File: src/rtl/spi_xfer_fifo_if.sv
// spi_xfer_fifo_if
// Bundles the CPU-side FIFO access, the sticky status flags and the SPI
// engine handshake of spi_xfer_fifo. The slave modport is the FIFO block
// itself; the master modport is its environment (register logic + engine).
interface spi_xfer_fifo_if #(
  parameter int D_WIDTH = 8,
  parameter int AW      = 3
);
  logic               tx_wr_en;
  logic [D_WIDTH-1:0] tx_wdata;
  logic               tx_full;
  logic [AW:0]        tx_level;
  logic               rx_rd_en;
  logic [D_WIDTH-1:0] rx_rdata;
  logic               rx_empty;
  logic [AW:0]        rx_level;
  logic               clr_flags;
  logic               tx_ovf;
  logic               rx_ovf;
  logic               xfer_err;
  logic               idle;
  logic               core_enable;
  logic [D_WIDTH-1:0] core_tx_data;
  logic               core_busy;
  logic [D_WIDTH-1:0] core_rx_data;

  modport slave (
    input  tx_wr_en, tx_wdata, rx_rd_en, clr_flags, core_busy, core_rx_data,
    output tx_full, tx_level, rx_rdata, rx_empty, rx_level,
           tx_ovf, rx_ovf, xfer_err, idle, core_enable, core_tx_data
  );

  modport master (
    output tx_wr_en, tx_wdata, rx_rd_en, clr_flags, core_busy, core_rx_data,
    input  tx_full, tx_level, rx_rdata, rx_empty, rx_level,
           tx_ovf, rx_ovf, xfer_err, idle, core_enable, core_tx_data
  );
endinterface

File: src/rtl/spi_xfer_fifo.sv
// spi_xfer_fifo
// Byte-stream front end for the SPI shift engine: a TX FIFO filled by the
// CPU, an FSM that runs one engine transfer per queued byte (start pulse,
// wait for busy to rise, wait for busy to fall, capture), and an RX FIFO
// drained by the CPU. Overflows are reported as sticky flags.
// Optional feature: define SPI_XFER_TIMEOUT_EN to abandon a transfer whose
// engine never raises busy, reporting it on xfer_err. Without it xfer_err
// is tied low and WAIT_BUSY waits indefinitely.
module spi_xfer_fifo #(
  parameter int D_WIDTH = 8,
  parameter int AW      = 3
) (
  input logic            clk,
  input logic            reset,
  spi_xfer_fifo_if.slave bus
);
  localparam int DEPTH = 1 << AW;
  localparam logic [AW:0]   LVL_ONE  = {{AW{1'b0}}, 1'b1};
  localparam logic [AW:0]   LVL_FULL = {1'b1, {AW{1'b0}}};
  localparam logic [AW-1:0] PTR_ONE  = {{(AW-1){1'b0}}, 1'b1};

  typedef enum logic [2:0] {
    S_IDLE      = 3'd0,
    S_START     = 3'd1,
    S_WAIT_BUSY = 3'd2,
    S_WAIT_DONE = 3'd3,
    S_CAPTURE   = 3'd4
  } state_t;

  state_t state, state_nxt;

  logic [D_WIDTH-1:0] tx_mem [DEPTH];
  logic [AW-1:0]      tx_wr_ptr, tx_rd_ptr;
  logic [AW:0]        tx_cnt;
  logic [D_WIDTH-1:0] rx_mem [DEPTH];
  logic [AW-1:0]      rx_wr_ptr, rx_rd_ptr;
  logic [AW:0]        rx_cnt;
  logic [D_WIDTH-1:0] rx_out;
  logic               core_en;
  logic [D_WIDTH-1:0] core_data;
  logic               tx_ovf_flag, rx_ovf_flag;

  logic tx_is_full, tx_is_empty, rx_is_full, rx_is_empty;
  logic tx_push, tx_pop, rx_push, rx_pop;

`ifdef SPI_XFER_TIMEOUT_EN
  logic [3:0] wait_cnt;
  logic       timeout_hit;
  logic       xfer_err_flag;
`endif

  assign tx_is_full  = (tx_cnt == LVL_FULL);
  assign tx_is_empty = (tx_cnt == {(AW+1){1'b0}});
  assign rx_is_full  = (rx_cnt == LVL_FULL);
  assign rx_is_empty = (rx_cnt == {(AW+1){1'b0}});

  // Full/empty are the pre-edge values, so a push into a full TX FIFO is
  // dropped even when the FSM pops in the same cycle (same for RX).
  assign tx_push = bus.tx_wr_en && !tx_is_full;
  assign tx_pop  = (state == S_IDLE) && !tx_is_empty;
  assign rx_push = (state == S_CAPTURE) && !rx_is_full;
  assign rx_pop  = bus.rx_rd_en && !rx_is_empty;

  // Next-state decode of the per-byte transfer sequencer
  always_comb begin
    state_nxt = state;
`ifdef SPI_XFER_TIMEOUT_EN
    timeout_hit = 1'b0;
`endif
    case (state)
      S_IDLE: begin
        if (tx_pop) state_nxt = S_START;
        else        state_nxt = S_IDLE;
      end
      S_START: state_nxt = S_WAIT_BUSY;
      S_WAIT_BUSY: begin
        if (bus.core_busy) state_nxt = S_WAIT_DONE;
`ifdef SPI_XFER_TIMEOUT_EN
        // wait_cnt is 0 in the first WAIT_BUSY cycle, so 14 here means the
        // counter would reach 15 at the end of the 15th waiting cycle.
        else if (wait_cnt == 4'd14) begin
          state_nxt   = S_IDLE;
          timeout_hit = 1'b1;
        end
`endif
        else state_nxt = S_WAIT_BUSY;
      end
      S_WAIT_DONE: begin
        if (bus.core_busy) state_nxt = S_WAIT_DONE;
        else               state_nxt = S_CAPTURE;
      end
      S_CAPTURE: state_nxt = S_IDLE;
      default:   state_nxt = S_IDLE;
    endcase
  end

  // State register, registered start pulse and the byte held for the engine
  always_ff @(posedge clk) begin
    if (reset) begin
      state     <= S_IDLE;
      core_en   <= 1'b0;
      core_data <= {D_WIDTH{1'b0}};
    end else begin
      state   <= state_nxt;
      core_en <= (state_nxt == S_START);
      if (tx_pop) core_data <= tx_mem[tx_rd_ptr];
      else        core_data <= core_data;
    end
  end

  // TX storage: write the pushed byte at the write pointer
  always_ff @(posedge clk) begin
    if (tx_push) tx_mem[tx_wr_ptr] <= bus.tx_wdata;
  end

  // TX pointers and occupancy
  always_ff @(posedge clk) begin
    if (reset) begin
      tx_wr_ptr <= {AW{1'b0}};
      tx_rd_ptr <= {AW{1'b0}};
      tx_cnt    <= {(AW+1){1'b0}};
    end else begin
      if (tx_push) tx_wr_ptr <= tx_wr_ptr + PTR_ONE;
      if (tx_pop)  tx_rd_ptr <= tx_rd_ptr + PTR_ONE;
      case ({tx_push, tx_pop})
        2'b10:   tx_cnt <= tx_cnt + LVL_ONE;
        2'b01:   tx_cnt <= tx_cnt - LVL_ONE;
        default: tx_cnt <= tx_cnt;
      endcase
    end
  end

  // RX storage: capture the engine byte at the write pointer
  always_ff @(posedge clk) begin
    if (rx_push) rx_mem[rx_wr_ptr] <= bus.core_rx_data;
  end

  // RX pointers, occupancy and the registered read-data port
  always_ff @(posedge clk) begin
    if (reset) begin
      rx_wr_ptr <= {AW{1'b0}};
      rx_rd_ptr <= {AW{1'b0}};
      rx_cnt    <= {(AW+1){1'b0}};
      rx_out    <= {D_WIDTH{1'b0}};
    end else begin
      if (rx_push) rx_wr_ptr <= rx_wr_ptr + PTR_ONE;
      if (rx_pop) begin
        rx_rd_ptr <= rx_rd_ptr + PTR_ONE;
        rx_out    <= rx_mem[rx_rd_ptr];
      end
      case ({rx_push, rx_pop})
        2'b10:   rx_cnt <= rx_cnt + LVL_ONE;
        2'b01:   rx_cnt <= rx_cnt - LVL_ONE;
        default: rx_cnt <= rx_cnt;
      endcase
    end
  end

  // Sticky overflow flags; a clear wins over a same-cycle set
  always_ff @(posedge clk) begin
    if (reset || bus.clr_flags) begin
      tx_ovf_flag <= 1'b0;
      rx_ovf_flag <= 1'b0;
    end else begin
      if (bus.tx_wr_en && tx_is_full)          tx_ovf_flag <= 1'b1;
      if ((state == S_CAPTURE) && rx_is_full)  rx_ovf_flag <= 1'b1;
    end
  end

`ifdef SPI_XFER_TIMEOUT_EN
  // Count cycles spent waiting for the engine to acknowledge a start
  always_ff @(posedge clk) begin
    if (reset)                      wait_cnt <= 4'd0;
    else if (state != S_WAIT_BUSY)  wait_cnt <= 4'd0;
    else                            wait_cnt <= wait_cnt + 4'd1;
  end

  // Sticky start-timeout flag; a clear wins over a same-cycle set
  always_ff @(posedge clk) begin
    if (reset || bus.clr_flags) xfer_err_flag <= 1'b0;
    else if (timeout_hit)       xfer_err_flag <= 1'b1;
    else                        xfer_err_flag <= xfer_err_flag;
  end

  assign bus.xfer_err = xfer_err_flag;
`else
  assign bus.xfer_err = 1'b0;
`endif

  assign bus.tx_full      = tx_is_full;
  assign bus.tx_level     = tx_cnt;
  assign bus.rx_empty     = rx_is_empty;
  assign bus.rx_level     = rx_cnt;
  assign bus.rx_rdata     = rx_out;
  assign bus.tx_ovf       = tx_ovf_flag;
  assign bus.rx_ovf       = rx_ovf_flag;
  assign bus.idle         = (state == S_IDLE) && tx_is_empty;
  assign bus.core_enable  = core_en;
  assign bus.core_tx_data = core_data;
endmodule

File: src/flat_wrapper.sv
// flat-port wrapper written by rule: the top's interface ports become plain ports
module spi_xfer_fifo_flat 
#(
  parameter int D_WIDTH = 8,
  parameter int AW      = 3
)
  (clk, reset, bus_tx_wr_en, bus_tx_wdata, bus_rx_rd_en, bus_clr_flags, bus_core_busy, bus_core_rx_data, bus_tx_full, bus_tx_level, bus_rx_rdata, bus_rx_empty, bus_rx_level, bus_tx_ovf, bus_rx_ovf, bus_xfer_err, bus_idle, bus_core_enable, bus_core_tx_data);
  spi_xfer_fifo_if #(.D_WIDTH(D_WIDTH), .AW(AW)) bus_i ();
  input logic clk;
  input logic reset;
  input wire logic [$bits(bus_i.tx_wr_en)-1:0] bus_tx_wr_en;
  input wire logic [$bits(bus_i.tx_wdata)-1:0] bus_tx_wdata;
  input wire logic [$bits(bus_i.rx_rd_en)-1:0] bus_rx_rd_en;
  input wire logic [$bits(bus_i.clr_flags)-1:0] bus_clr_flags;
  input wire logic [$bits(bus_i.core_busy)-1:0] bus_core_busy;
  input wire logic [$bits(bus_i.core_rx_data)-1:0] bus_core_rx_data;
  output wire logic [$bits(bus_i.tx_full)-1:0] bus_tx_full;
  output wire logic [$bits(bus_i.tx_level)-1:0] bus_tx_level;
  output wire logic [$bits(bus_i.rx_rdata)-1:0] bus_rx_rdata;
  output wire logic [$bits(bus_i.rx_empty)-1:0] bus_rx_empty;
  output wire logic [$bits(bus_i.rx_level)-1:0] bus_rx_level;
  output wire logic [$bits(bus_i.tx_ovf)-1:0] bus_tx_ovf;
  output wire logic [$bits(bus_i.rx_ovf)-1:0] bus_rx_ovf;
  output wire logic [$bits(bus_i.xfer_err)-1:0] bus_xfer_err;
  output wire logic [$bits(bus_i.idle)-1:0] bus_idle;
  output wire logic [$bits(bus_i.core_enable)-1:0] bus_core_enable;
  output wire logic [$bits(bus_i.core_tx_data)-1:0] bus_core_tx_data;
  assign bus_i.tx_wr_en = bus_tx_wr_en;
  assign bus_i.tx_wdata = bus_tx_wdata;
  assign bus_i.rx_rd_en = bus_rx_rd_en;
  assign bus_i.clr_flags = bus_clr_flags;
  assign bus_i.core_busy = bus_core_busy;
  assign bus_i.core_rx_data = bus_core_rx_data;
  assign bus_tx_full = bus_i.tx_full;
  assign bus_tx_level = bus_i.tx_level;
  assign bus_rx_rdata = bus_i.rx_rdata;
  assign bus_rx_empty = bus_i.rx_empty;
  assign bus_rx_level = bus_i.rx_level;
  assign bus_tx_ovf = bus_i.tx_ovf;
  assign bus_rx_ovf = bus_i.rx_ovf;
  assign bus_xfer_err = bus_i.xfer_err;
  assign bus_idle = bus_i.idle;
  assign bus_core_enable = bus_i.core_enable;
  assign bus_core_tx_data = bus_i.core_tx_data;
  spi_xfer_fifo #(.D_WIDTH(D_WIDTH), .AW(AW)) u_core (.clk(clk), .reset(reset), .bus(bus_i));
endmodule
File: config.mk
export PLATFORM = asap7
export DESIGN_NAME = spi_xfer_fifo_flat
export DESIGN_NICKNAME = d
export VERILOG_FILES = /design/src/rtl/spi_xfer_fifo_if.sv /design/src/rtl/spi_xfer_fifo.sv /design/src/flat_wrapper.sv
export SDC_FILE = /design/constraint.sdc
export NUM_CORES = 1
export LEC_CHECK = 0
export BUFFER_PORTS_ARGS = -buffer_cell BUFx2_ASAP7_75t_R
export CAP_MARGIN = 10
export CORE_ASPECT_RATIO = 0.6
export CORE_UTILIZATION = 36
export CORNER = TC
export CTS_CLUSTER_SIZE = 12
export DETAILED_ROUTE_END_ITERATION = 12
export SLEW_MARGIN = 20
export SYNTH_ARGS = -nofsm -noshare
export SYNTH_HDL_FRONTEND = slang
export SYNTH_SLANG_ARGS = --single-unit
File: constraint.sdc
# times in ps, capacitances in fF
create_clock -name clk -period 400 [get_ports clk]
set_clock_uncertainty 15 [all_clocks]
set_input_delay 80 -clock clk [delete_from_list [all_inputs] [get_ports clk]]
set_output_delay 80 -clock clk [all_outputs]
set_load 5 [all_outputs]
==> results.md, run 1 <==
* Status: complete, no violations
* # resized after CTS at 0
* ANT nets after route at 0
* Mapped Area at 117 µm²
* Via density at 7.20
* Sequential area share after synthesis at a little over two fifths
* Global route overflow at 0
* Clock transition at path regs at 16 ps
* Post-Synthesis Cells at 894
* Tmin final at about 360 ps
* H-tree levels at 4
* Post-synthesis cell type count at 37
* Buffers & Inverters on Critical Path at 1
* Slowest CP cell: DFFHQNx1
* Most used cell, CP: AND3x1
* Chip Height at between 15 and 20 µm
* Routed via count at around 7.5k
* Final hold vios at 0
* Root buffer cell: BUFx8
* Die ar. at about 400 µm²
* IO Count at 53
* Die extent in x at between 20 and 30 µm
* Share of post-route cells with drive strength above 1 at a little under a third
* Startpoint types: register
* Number of global-route vias before repair at between 6k and 7k
* Final setup viols at 0
* Inserted Clock Buffers at 17
* Core Area at 320 µm²
* Slew Limit Fails at 0
* DR DRC count at 0
* CTS tree: done
* Mapped Avg Cell Area at about 0.13 µm²
* DP Wirelength at about 1500 µm
* First drt pass iteration count at 3
* Pwr per Cell Area at ~15,000 nW/µm²
* Max Cap Viol at 0
* Overall Global Routing Usage at 6.88%
* Critical-path maximum fanout at 6
* Synthesized Nets at approximately 920
* Worst VDD drop at slightly below 4000 µV
* Commonest non-fill, non-tap cell in the layout: DFFHQNx1
* GP Congestion at 0.528
* R2R setup slack at roughly 50 ps
* Peak per-stage delay on the critical path at between 80 and 90 ps
* Initial core utilization at between 30% and 40%
* Worst-path cell chain: AND3x1 -> AND3x1 -> BUFx2
* Std-Cell Rows at between 50 and 60
* Max Clk Rate at ~2.8 GHz
* Clock latency on the worst-skew pair at between 80 and 90 ps
* Area Growth Syn to Fin at 6.76%
* CTS sink cnt at 170
* Largest net degree at the start of global routing at 67
* Pleak at approximately 0.12 µW
* Post-route setup TNS at 0 ps
* Seq cells post-synth at 170
* First-pass GRT wire length at 3500 µm
* WL final at around 2300 µm
* Unrepaired setup endpoints after global routing: no
* Nets at approximately 950
* Critical path class: register to output port
* CP top delay family: flip-flops
* Worst min path class: primary input to register
* Diodes inserted at 0
* WL/cell at approximately 2.2 µm
* Count of warnings emitted by yosys at 1
* CP required at ~310 ps
* Most frequent cells in the layout: DFFHQNx1 (168), NAND2x1 (117), INVx1 (105)
* Clock Path Buffers at 2
* Crit path DAT at around 270 ps
* Worst-Margin Slew at approximately 150 ps
* Max-slew headroom at ~52%
* Setup Buffers After CTS at 0
* Hold-fix buffers, CTS at 0
* Initial DRC Count at between 150 and 200
* Fin crit share at 90.8%
* Tot Pwr at between 1500 and 2000 µW
* CP endpoint kind: output port
* Port buffer count at approximately 50
metal layers:
| metal | global-route usage, % | routed length [µm] | up-vias |
|---|---|---|---|
| M5 | 1.54 | 52 | 0 |
| M6 | 0 | 0 | 0 |
| M7 | 0 | 0 | - |
| M2 | 19.3 | 1130 | 4050 |
| M4 | 2.79 | 213 | 52 |
| M3 | 10.5 | 866 | 379 |
| M1 | - | - | 3009 |
final timing paths:
path / start / end / depth (start not counted)
hold reg to reg: u_core.bus.rx_ovf$_SDFFE_PP0P_ / u_core.bus.rx_ovf$_SDFFE_PP0P_ / 1
setup / recovery: u_core.bus.tx_level[0]$_SDFFE_PP0P_ / bus_idle / 3
hold / removal: reset / u_core.state[0]$_SDFF_PP0_ / 2
setup reg to reg: u_core.bus.rx_level[2]$_SDFFE_PP0P_ / u_core.bus.rx_level[2]$_SDFFE_PP0P_ / 9
area by class of cell:
type / count / area, µm²
clock buffer: 25 / 6.46
clock inverter: 7 / 0.816
fill: 1489 / 195
inverter: 107 / 4.74
multi-input combinational: 553 / 54.4
sequential: 170 / 49.6
tap: 102 / 2.97
tie: 1 / 0.0437
timing repair buffer: 75 / 6.05
synthesized netlist by cell type:
cell type    n  area share [%]
NOR2x1      74             5.5
NAND3x1      1            0.14
INVx3        2            0.12
FAx1         2            0.35
AO32x1       1            0.10
NAND2x1    117             8.7
BUFx4f       1            0.10
NAND2x2      1            0.12
BUFx2       23             1.4
AO211x2      1            0.20
AOI21x1      3            0.30
AND2x2      20             1.5
OA211x2     71             7.1
OR3x1        8            0.60
AO21x2      10            0.87
BUFx3        6            0.45
XOR2x2       1            0.14
NOR2x2       6            0.75
AND3x2       2            0.17
AO21x1      90             6.7
XNOR2x1      2            0.30
DFFHQNx1   170              42
OAI21x1      6            0.60
AND3x1      36             2.7
XNOR2x2      9             1.2
OR4x1       25             2.2
TIELOx1      1           0.037
OR2x2        2            0.15
AO22x1       1            0.11
INVx1      105             3.9
OR5x1        1            0.10
OA21x2      49             4.3
BUFx12f     11             2.5
AOI211x1     2            0.30
AND4x1      11            0.96
NAND3x2      1            0.25
BUFx6f      22             2.7
flip-flops by register name (all words and copies together) (netlist names):
signal and count:
u_core.rx_mem 64, u_core.tx_mem 64, u_core.bus.core_tx_data 8, u_core.bus.rx_rdata 8, u_core.bus.rx_level 4, u_core.bus.tx_level 4
u_core.rx_rd_ptr 3, u_core.rx_wr_ptr 3, u_core.state 3, u_core.tx_rd_ptr 3, u_core.tx_wr_ptr 3, u_core.bus.core_enable 1
u_core.bus.rx_ovf 1, u_core.bus.tx_ovf 1
cell families after synthesis:
kind of cell	share of synthesized area, %
simple gates	23.9
compound gates	20.5
buf+inv	11.2
flops	42.3
xor+xnor	1.67
fa+ha+maj	0.349
other cells	0.0373
power by group:
part / internal (µW) / switching [µW] / leakage [µW] / total, µW
combinational: 267 / 289 / 0.0734 / 556
sequential: 669 / 79.6 / 0.0378 / 749
clock: 342 / 218 / 0.0107 / 560
total: 1280 / 586 / 0.122 / 1860
stage by stage:
step	instances	area, µm²	hold WS [ps]	utilization, %	setup slack (ps)
after global routing	1040	125	2.34	39.1	30.2
after global placement	1008	118	37.6	36.8	50.0
after CTS	1040	125	1.55	39.1	36.7
after detailed placement	1008	118	38.1	36.8	46.5
after floorplan	894	117	36.4	-	31.3
final	1040	125	3.94	39.1	36.7
Power figures use the tool's default switching activity.
==> run 2: changes to the inputs <==
Settings changed: BUFFER_PORTS_ARGS -buffer_cell BUFx2_ASAP7_75t_R to -buffer_cell BUFx4_ASAP7_75t_R.
==> run 2 against run 1 <==
Compared with the run above:
- sequential cell count stayed put
- power is 3.8% higher
- highest routed layer unchanged
- sequential share of layout area decreased by 0.60 points
- via count is 1.3% higher
- worst setup slack better by 0.72 ps
- largest power group unchanged
- fmax grew 0.20%
- core utilization up 0.60 points
- routed wire length up 0.40%
- register-to-register slack about the same
- final cell count did not move
==> results.md, run 2 (synthesized netlist as in run 1, its figures left out) <==
* Clock latency on the worst-skew pair at 81 ps (about the same)
* Final setup viols at 0 (unchanged)
* Unrepaired setup endpoints after global routing: no
* Max-slew headroom at 51.5% (-0.58 points)
* Hold-fix buffers, CTS at 0 (unchanged)
* Setup Buffers After CTS at 0 (unchanged)
* GP Congestion at 0.537 (+1.5%)
* Port buffer count at 51 (unchanged)
* Pleak at 0.127 µW (+3.9%)
* DP Cell Count at 1,008 (unchanged)
* Core Area at 320 µm² (unchanged)
* Worst-path cell chain: AND3x1 -> AND3x1 -> BUFx4
* Inserted Clock Buffers at 17 (unchanged)
* Crit path DAT at 268 ps (about the same)
* Most used cell, CP: AND3x1
* Fin util at 39.7% (+0.60 points)
* First drt pass iteration count at 4 (+1)
* Fin cells at 1,040 (unchanged)
* Diodes inserted at 0 (unchanged)
* Root buffer cell: BUFx8
* Worst-Margin Slew at 155 ps (+1.86 ps)
* Largest registers: u_core.rx_mem: 64 flops, u_core.tx_mem: 64 flops
* Startpoint types: register
* Final hold vios at 0 (unchanged)
* CP required at 305 ps (about the same)
* Chip Height at 16.0 µm (unchanged)
* CP endpoint kind: output port
* ANT nets after route at 0 (unchanged)
* Worst VDD drop at 4210 µV (+9.6%)
* Global route overflow at 0 (unchanged)
* Std-Cell Rows at 51 (unchanged)
* Die extent in x at 25.3 µm (unchanged)
* Slew Limit Fails at 0 (unchanged)
* Commonest non-fill, non-tap cell in the layout: DFFHQNx1
* First-pass GRT wire length at 3460 µm (-1.3%)
* IO Count at 53 (unchanged)
* Nets at 949 (unchanged)
* WL/cell at 2.19 µm (+0.40%)
* M4 wire length at 193 µm (-9.4%)
* Largest net degree at the start of global routing at 32 (-52%)
* Clock Path Buffers at 2 (unchanged)
* Routed via count at 7,585 (+1.3%)
* Hold WS at 4.35 ps (+0.407 ps)
* Pwr per Cell Area at 15,200 nW/µm² (+2.2%)
* DP Wirelength at 1520 µm (+1.8%)
* Number of global-route vias before repair at 6,429 (-1.6%)
* Share of post-route cells with drive strength above 1 at 30.3% (unchanged)
* Initial core utilization at 36.6% (unchanged)
* Tmin final at 363 ps (-0.722 ps)
* H-tree levels at 4 (unchanged)
* Peak per-stage delay on the critical path at 82 ps (about the same)
* Area Growth Syn to Fin at 8.40%
* Fin crit share at 90.7% (-0.18 points)
* Slowest CP cell: DFFHQNx1
* Max Cap Viol at 0 (unchanged)
* Post-route setup TNS at 0 ps (unchanged)
* Critical-path maximum fanout at 6 (unchanged)
* CTS tree: done
* Clock transition at path regs at 14 ps (-2 ps)
* Max Clk Rate at 2.76 GHz (+0.20%)
* CTS sink cnt at 170 (unchanged)
* DR DRC count at 0 (unchanged)
* # resized after CTS at 0 (unchanged)
* Initial DRC Count at 143 (-16%)
* Overall Global Routing Usage at 6.83% (-0.055 points)
* Most frequent cells in the layout: DFFHQNx1 (168), NAND2x1 (117), INVx1 (105)
* Die ar. at 404 µm² (unchanged)
* Status: complete, no violations
* Critical path class: register to output port
* Via density at 7.29 (+1.3%)
* Wire length on M3 at 883 µm (+2.0%)
* Worst min path class: primary input to register
* WL M2 at 1150 µm (+1.8%)
* WL final at 2270 µm (+0.40%)
run 2: cell type report:
type / count / area, µm²
clock buffer: 24 / 6.94
clock inverter: 8 / 0.831
fill: 1483 / 193
inverter: 107 / 4.74
multi-input combinational: 553 / 54.4
sequential: 170 / 49.6
tap: 102 / 2.97
tie: 1 / 0.0437
timing repair buffer: 75 / 7.48
run 2: path summary, 6_finish.rpt:
kind / start / to / slack [ps] / cells past startpoint
min: reset / u_core.state[0]$_SDFF_PP0_ / 4 / 2
max: u_core.bus.tx_level[0]$_SDFFE_PP0P_ / bus_idle / 37 / 3
min reg2reg: u_core.bus.tx_ovf$_SDFFE_PP0P_ / u_core.bus.tx_ovf$_SDFFE_PP0P_ / 38 / 1
max reg2reg: u_core.state[1]$_SDFF_PP0_ / u_core.bus.rx_level[2]$_SDFFE_PP0P_ / 50 / 9
run 2: power breakdown:
part	internal (µW)	leakage (µW)	switching, µW
logic	288	0.0769	285
clock network	381	0.0120	228
registers	669	0.0378	85.1
total	1340	0.127	598
run 2: worst max-delay path: cells and delay by family (launching register included):
kind,cells,cell delay [ps]
DFF,1,82
and+or+nand+nor,2,73
buffers and inverters,1,30
run 2: metal layers:
metal / part of all wire, % / global-route usage [%] / up-vias
M7: 0 / 0 / -
M6: 0 / 0 / 0
M5: 2.0 / 1.48 / 0
M4: 8.5 / 2.44 / 47
M3: 39 / 10.4 / 354
M2: 51 / 19.5 / 4173
M1: - / - / 3011
run 2: per-stage QoR:
step           power (µW)  instance area (µm²)  setup WS [ps]
2_1_floorplan        1250                  117           31.3
3_3_place_gp         1340                  119           50.7
3_5_place_dp         1340                  119           48.1
4_1_cts              1950                  127           36.6
5_1_grt              1990                  127           27.9
6_report             1940                  127           37.4
==> run 3: changes to the inputs <==
Clock period 400 ps to 385 ps, I/O delays scaled along.
==> run 3 against run 2 <==
Compared with the run above:
- worst setup slack got worse by 15 ps
- critical path type unchanged
- register-to-register slack got worse by 14 ps
- first-iteration DRC count decreased by 15%
- clock power increased by 7.7%
- global-route usage increased by 0.066 points
- sequential cell count unchanged
- sequential power increased by 2.9%
- largest cell class unchanged
- hold slack improved by 12 ps
==> results.md, run 3 (synthesized netlist as in run 1, its figures left out) <==
* Worst VDD drop at 5020 µV (+19%)
* DR DRC count at 0 (unchanged)
* Pleak at 0.128 µW (+1.0%)
* M4 wire length at 194 µm (+0.52%)
* First drt pass iteration count at 3 (-1)
* CTS sink cnt at 170 (unchanged)
* H-tree levels at 4 (unchanged)
* Port buffer count at 51 (unchanged)
* Peak per-stage delay on the critical path at 67 ps (-15 ps)
* Fin util at 40.1% (+0.43 points)
* Routed via count at 7,608 (+0.30%)
* R2R setup slack at 36 ps (-14 ps)
* Int Power at 1410 µW (+5.2%)
* Switching share of total power at 31.0% (+0.098 points)
* Std-Cell Rows at 51 (unchanged)
* Overall Global Routing Usage at 6.89% (+0.066 points)
* CTS tree: done
* Max Cap Viol at 0 (unchanged)
* CP endpoint kind: output port
* Die extent in x at 25.3 µm (unchanged)
* FILL cells at 1,484 (+0.067%)
* Max-slew headroom at 69.9% (+18 points)
* Via density at 7.29 (about the same)
* Clock latency on the worst-skew pair at 80 ps (about the same)
* Crit path DAT at 271 ps (+3 ps)
* Fin crit share at 94.2%
* Initial DRC Count at 121 (-15%)
* GP Congestion at 0.538 (+0.32%)
* DP Wirelength at 1500 µm (-1.6%)
* Worst-Margin Slew at 96.4 ps (-58.8 ps)
* Slowest CP cell: DFFHQNx1
* Slew Limit Fails at 0 (unchanged)
* Unrepaired setup endpoints after global routing: no
* First-pass GRT wire length at 3490 µm (+0.93%)
* Die ar. at 404 µm² (unchanged)
* Critical-path maximum fanout at 5 (-1)
* Max Clk Rate at 2.76 GHz
* Most frequent cells in the layout: DFFHQNx1 (168), NAND2x1 (117), INVx1 (105)
* Number of global-route vias before repair at 6,423 (-0.093%)
* Status: complete, no violations
* Wire length on M3 at 874 µm (-1.0%)
* Global route overflow at 0 (unchanged)
* Clock transition at path regs at 14 ps (about the same)
* Hold-fix buffers, CTS at 0 (unchanged)
* Clock Path Buffers at 2 (unchanged)
* Clock power share at 32.1% (+0.7 points)
* Startpoint types: register
* Inserted Clock Buffers at 17 (unchanged)
* Setup Buffers After CTS at 0 (unchanged)
* Psw at 632 µW (+5.6%)
* Root buffer cell: BUFx8
* Sequential Power Share at 38.1% (-0.9 points)
* Multi-input gate area at 54.4 µm² (unchanged)
* Final setup viols at 0 (unchanged)
* # resized after CTS at 0 (unchanged)
* WL M2 at 1170 µm (+1.4%)
* Area Growth Syn to Fin at 9.58%
* Tmin final at 363 ps
* Largest net degree at the start of global routing at 53 (+66%)
* IO Count at 53 (unchanged)
* WL/cell at 2.18 µm (-0.21%)
* Chip Height at 16.0 µm (unchanged)
* Pwr per Cell Area at 15,900 nW/µm² (+4.2%)
* CP required at 293 ps (-12 ps)
* Diodes inserted at 0 (unchanged)
* Commonest non-fill, non-tap cell in the layout: DFFHQNx1
* Most used cell, CP: AND3x1
* Worst min path class: primary input to register
* Largest registers: u_core.rx_mem: 64 flops, u_core.tx_mem: 64 flops
* Sequential Area at 49.6 µm² (unchanged)
* Post-route setup TNS at 0 ps (unchanged)
* Core Area at 320 µm² (unchanged)
* ANT nets after route at 0 (unchanged)
* Share of post-route cells with drive strength above 1 at 30.6% (+0.30 points)
* Nets at 953 (+0.42%)
* Worst-path cell chain: BUFx3 -> AND3x1 -> AND3x1 -> BUFx4
* WL final at 2280 µm (+0.18%)
* Critical path class: register to output port
* Gate power share at 29.8% (+0.2 points)
* Final hold vios at 0 (unchanged)
* Initial core utilization at 36.6% (unchanged)
[run 3: routing by layer]
layer  global-route usage (%)  share of wire [%]
M2                       19.9                 51
M3                       10.5                 38
M4                       2.44                8.5
M5                       1.31                1.8
M6                          0                  0
M7                          0                  0
[run 3: final cells by class]
type                            instances  area share, %
Timing Repair Buffer                   79           6.18
Inverter                              107           3.69
Clock inverter                          9           1.28
Tap cell                              102           2.32
Sequential cell                       170           38.6
Multi-Input combinational cell        553           42.4
Clock buffer                           23           5.50
Tie cell                                1         0.0341
[run 3: path summary, 6_finish.rpt]
check / start / end / cells past startpoint
setup / recovery: u_core.bus.tx_level[2]$_SDFFE_PP0P_ / bus_idle / 4
hold reg to reg: u_core.bus.tx_ovf$_SDFFE_PP0P_ / u_core.bus.tx_ovf$_SDFFE_PP0P_ / 1
setup reg to reg: u_core.bus.rx_level[2]$_SDFFE_PP0P_ / u_core.bus.rx_level[2]$_SDFFE_PP0P_ / 9
hold / removal: bus_clr_flags / u_core.bus.rx_ovf$_SDFFE_PP0P_ / 3
[run 3: through the flow]
stage                     instance area (µm²)  instances  total power (µW)  setup slack (ps)  hold WS (ps)
final                                     128       1044              2040              22.2          16.2
after global routing                      128       1044              2100              11.3          14.1
after CTS                                 128       1043              2050              21.2         0.578
after detailed placement                  120       1011              1400              33.0          38.8
after global placement                    120       1011              1400              38.2          37.7
after floorplan                           117        894              1300              16.3          36.4
[run 3: power by group through the flow]
stage	registers (µW)	clock network [µW]	logic (µW)
after floorplan	772	0	528
after global placement	793	0	607
after detailed placement	792	0	607
after CTS	776	662	610
after global routing	781	680	638
final	776	655	607
[run 3: worst max-delay path: cells and delay by family (launching register included)]
kind,cells,cell delay (ps)
and+or+nand+nor,2,62
buffers and inverters,2,61
DFF,1,67
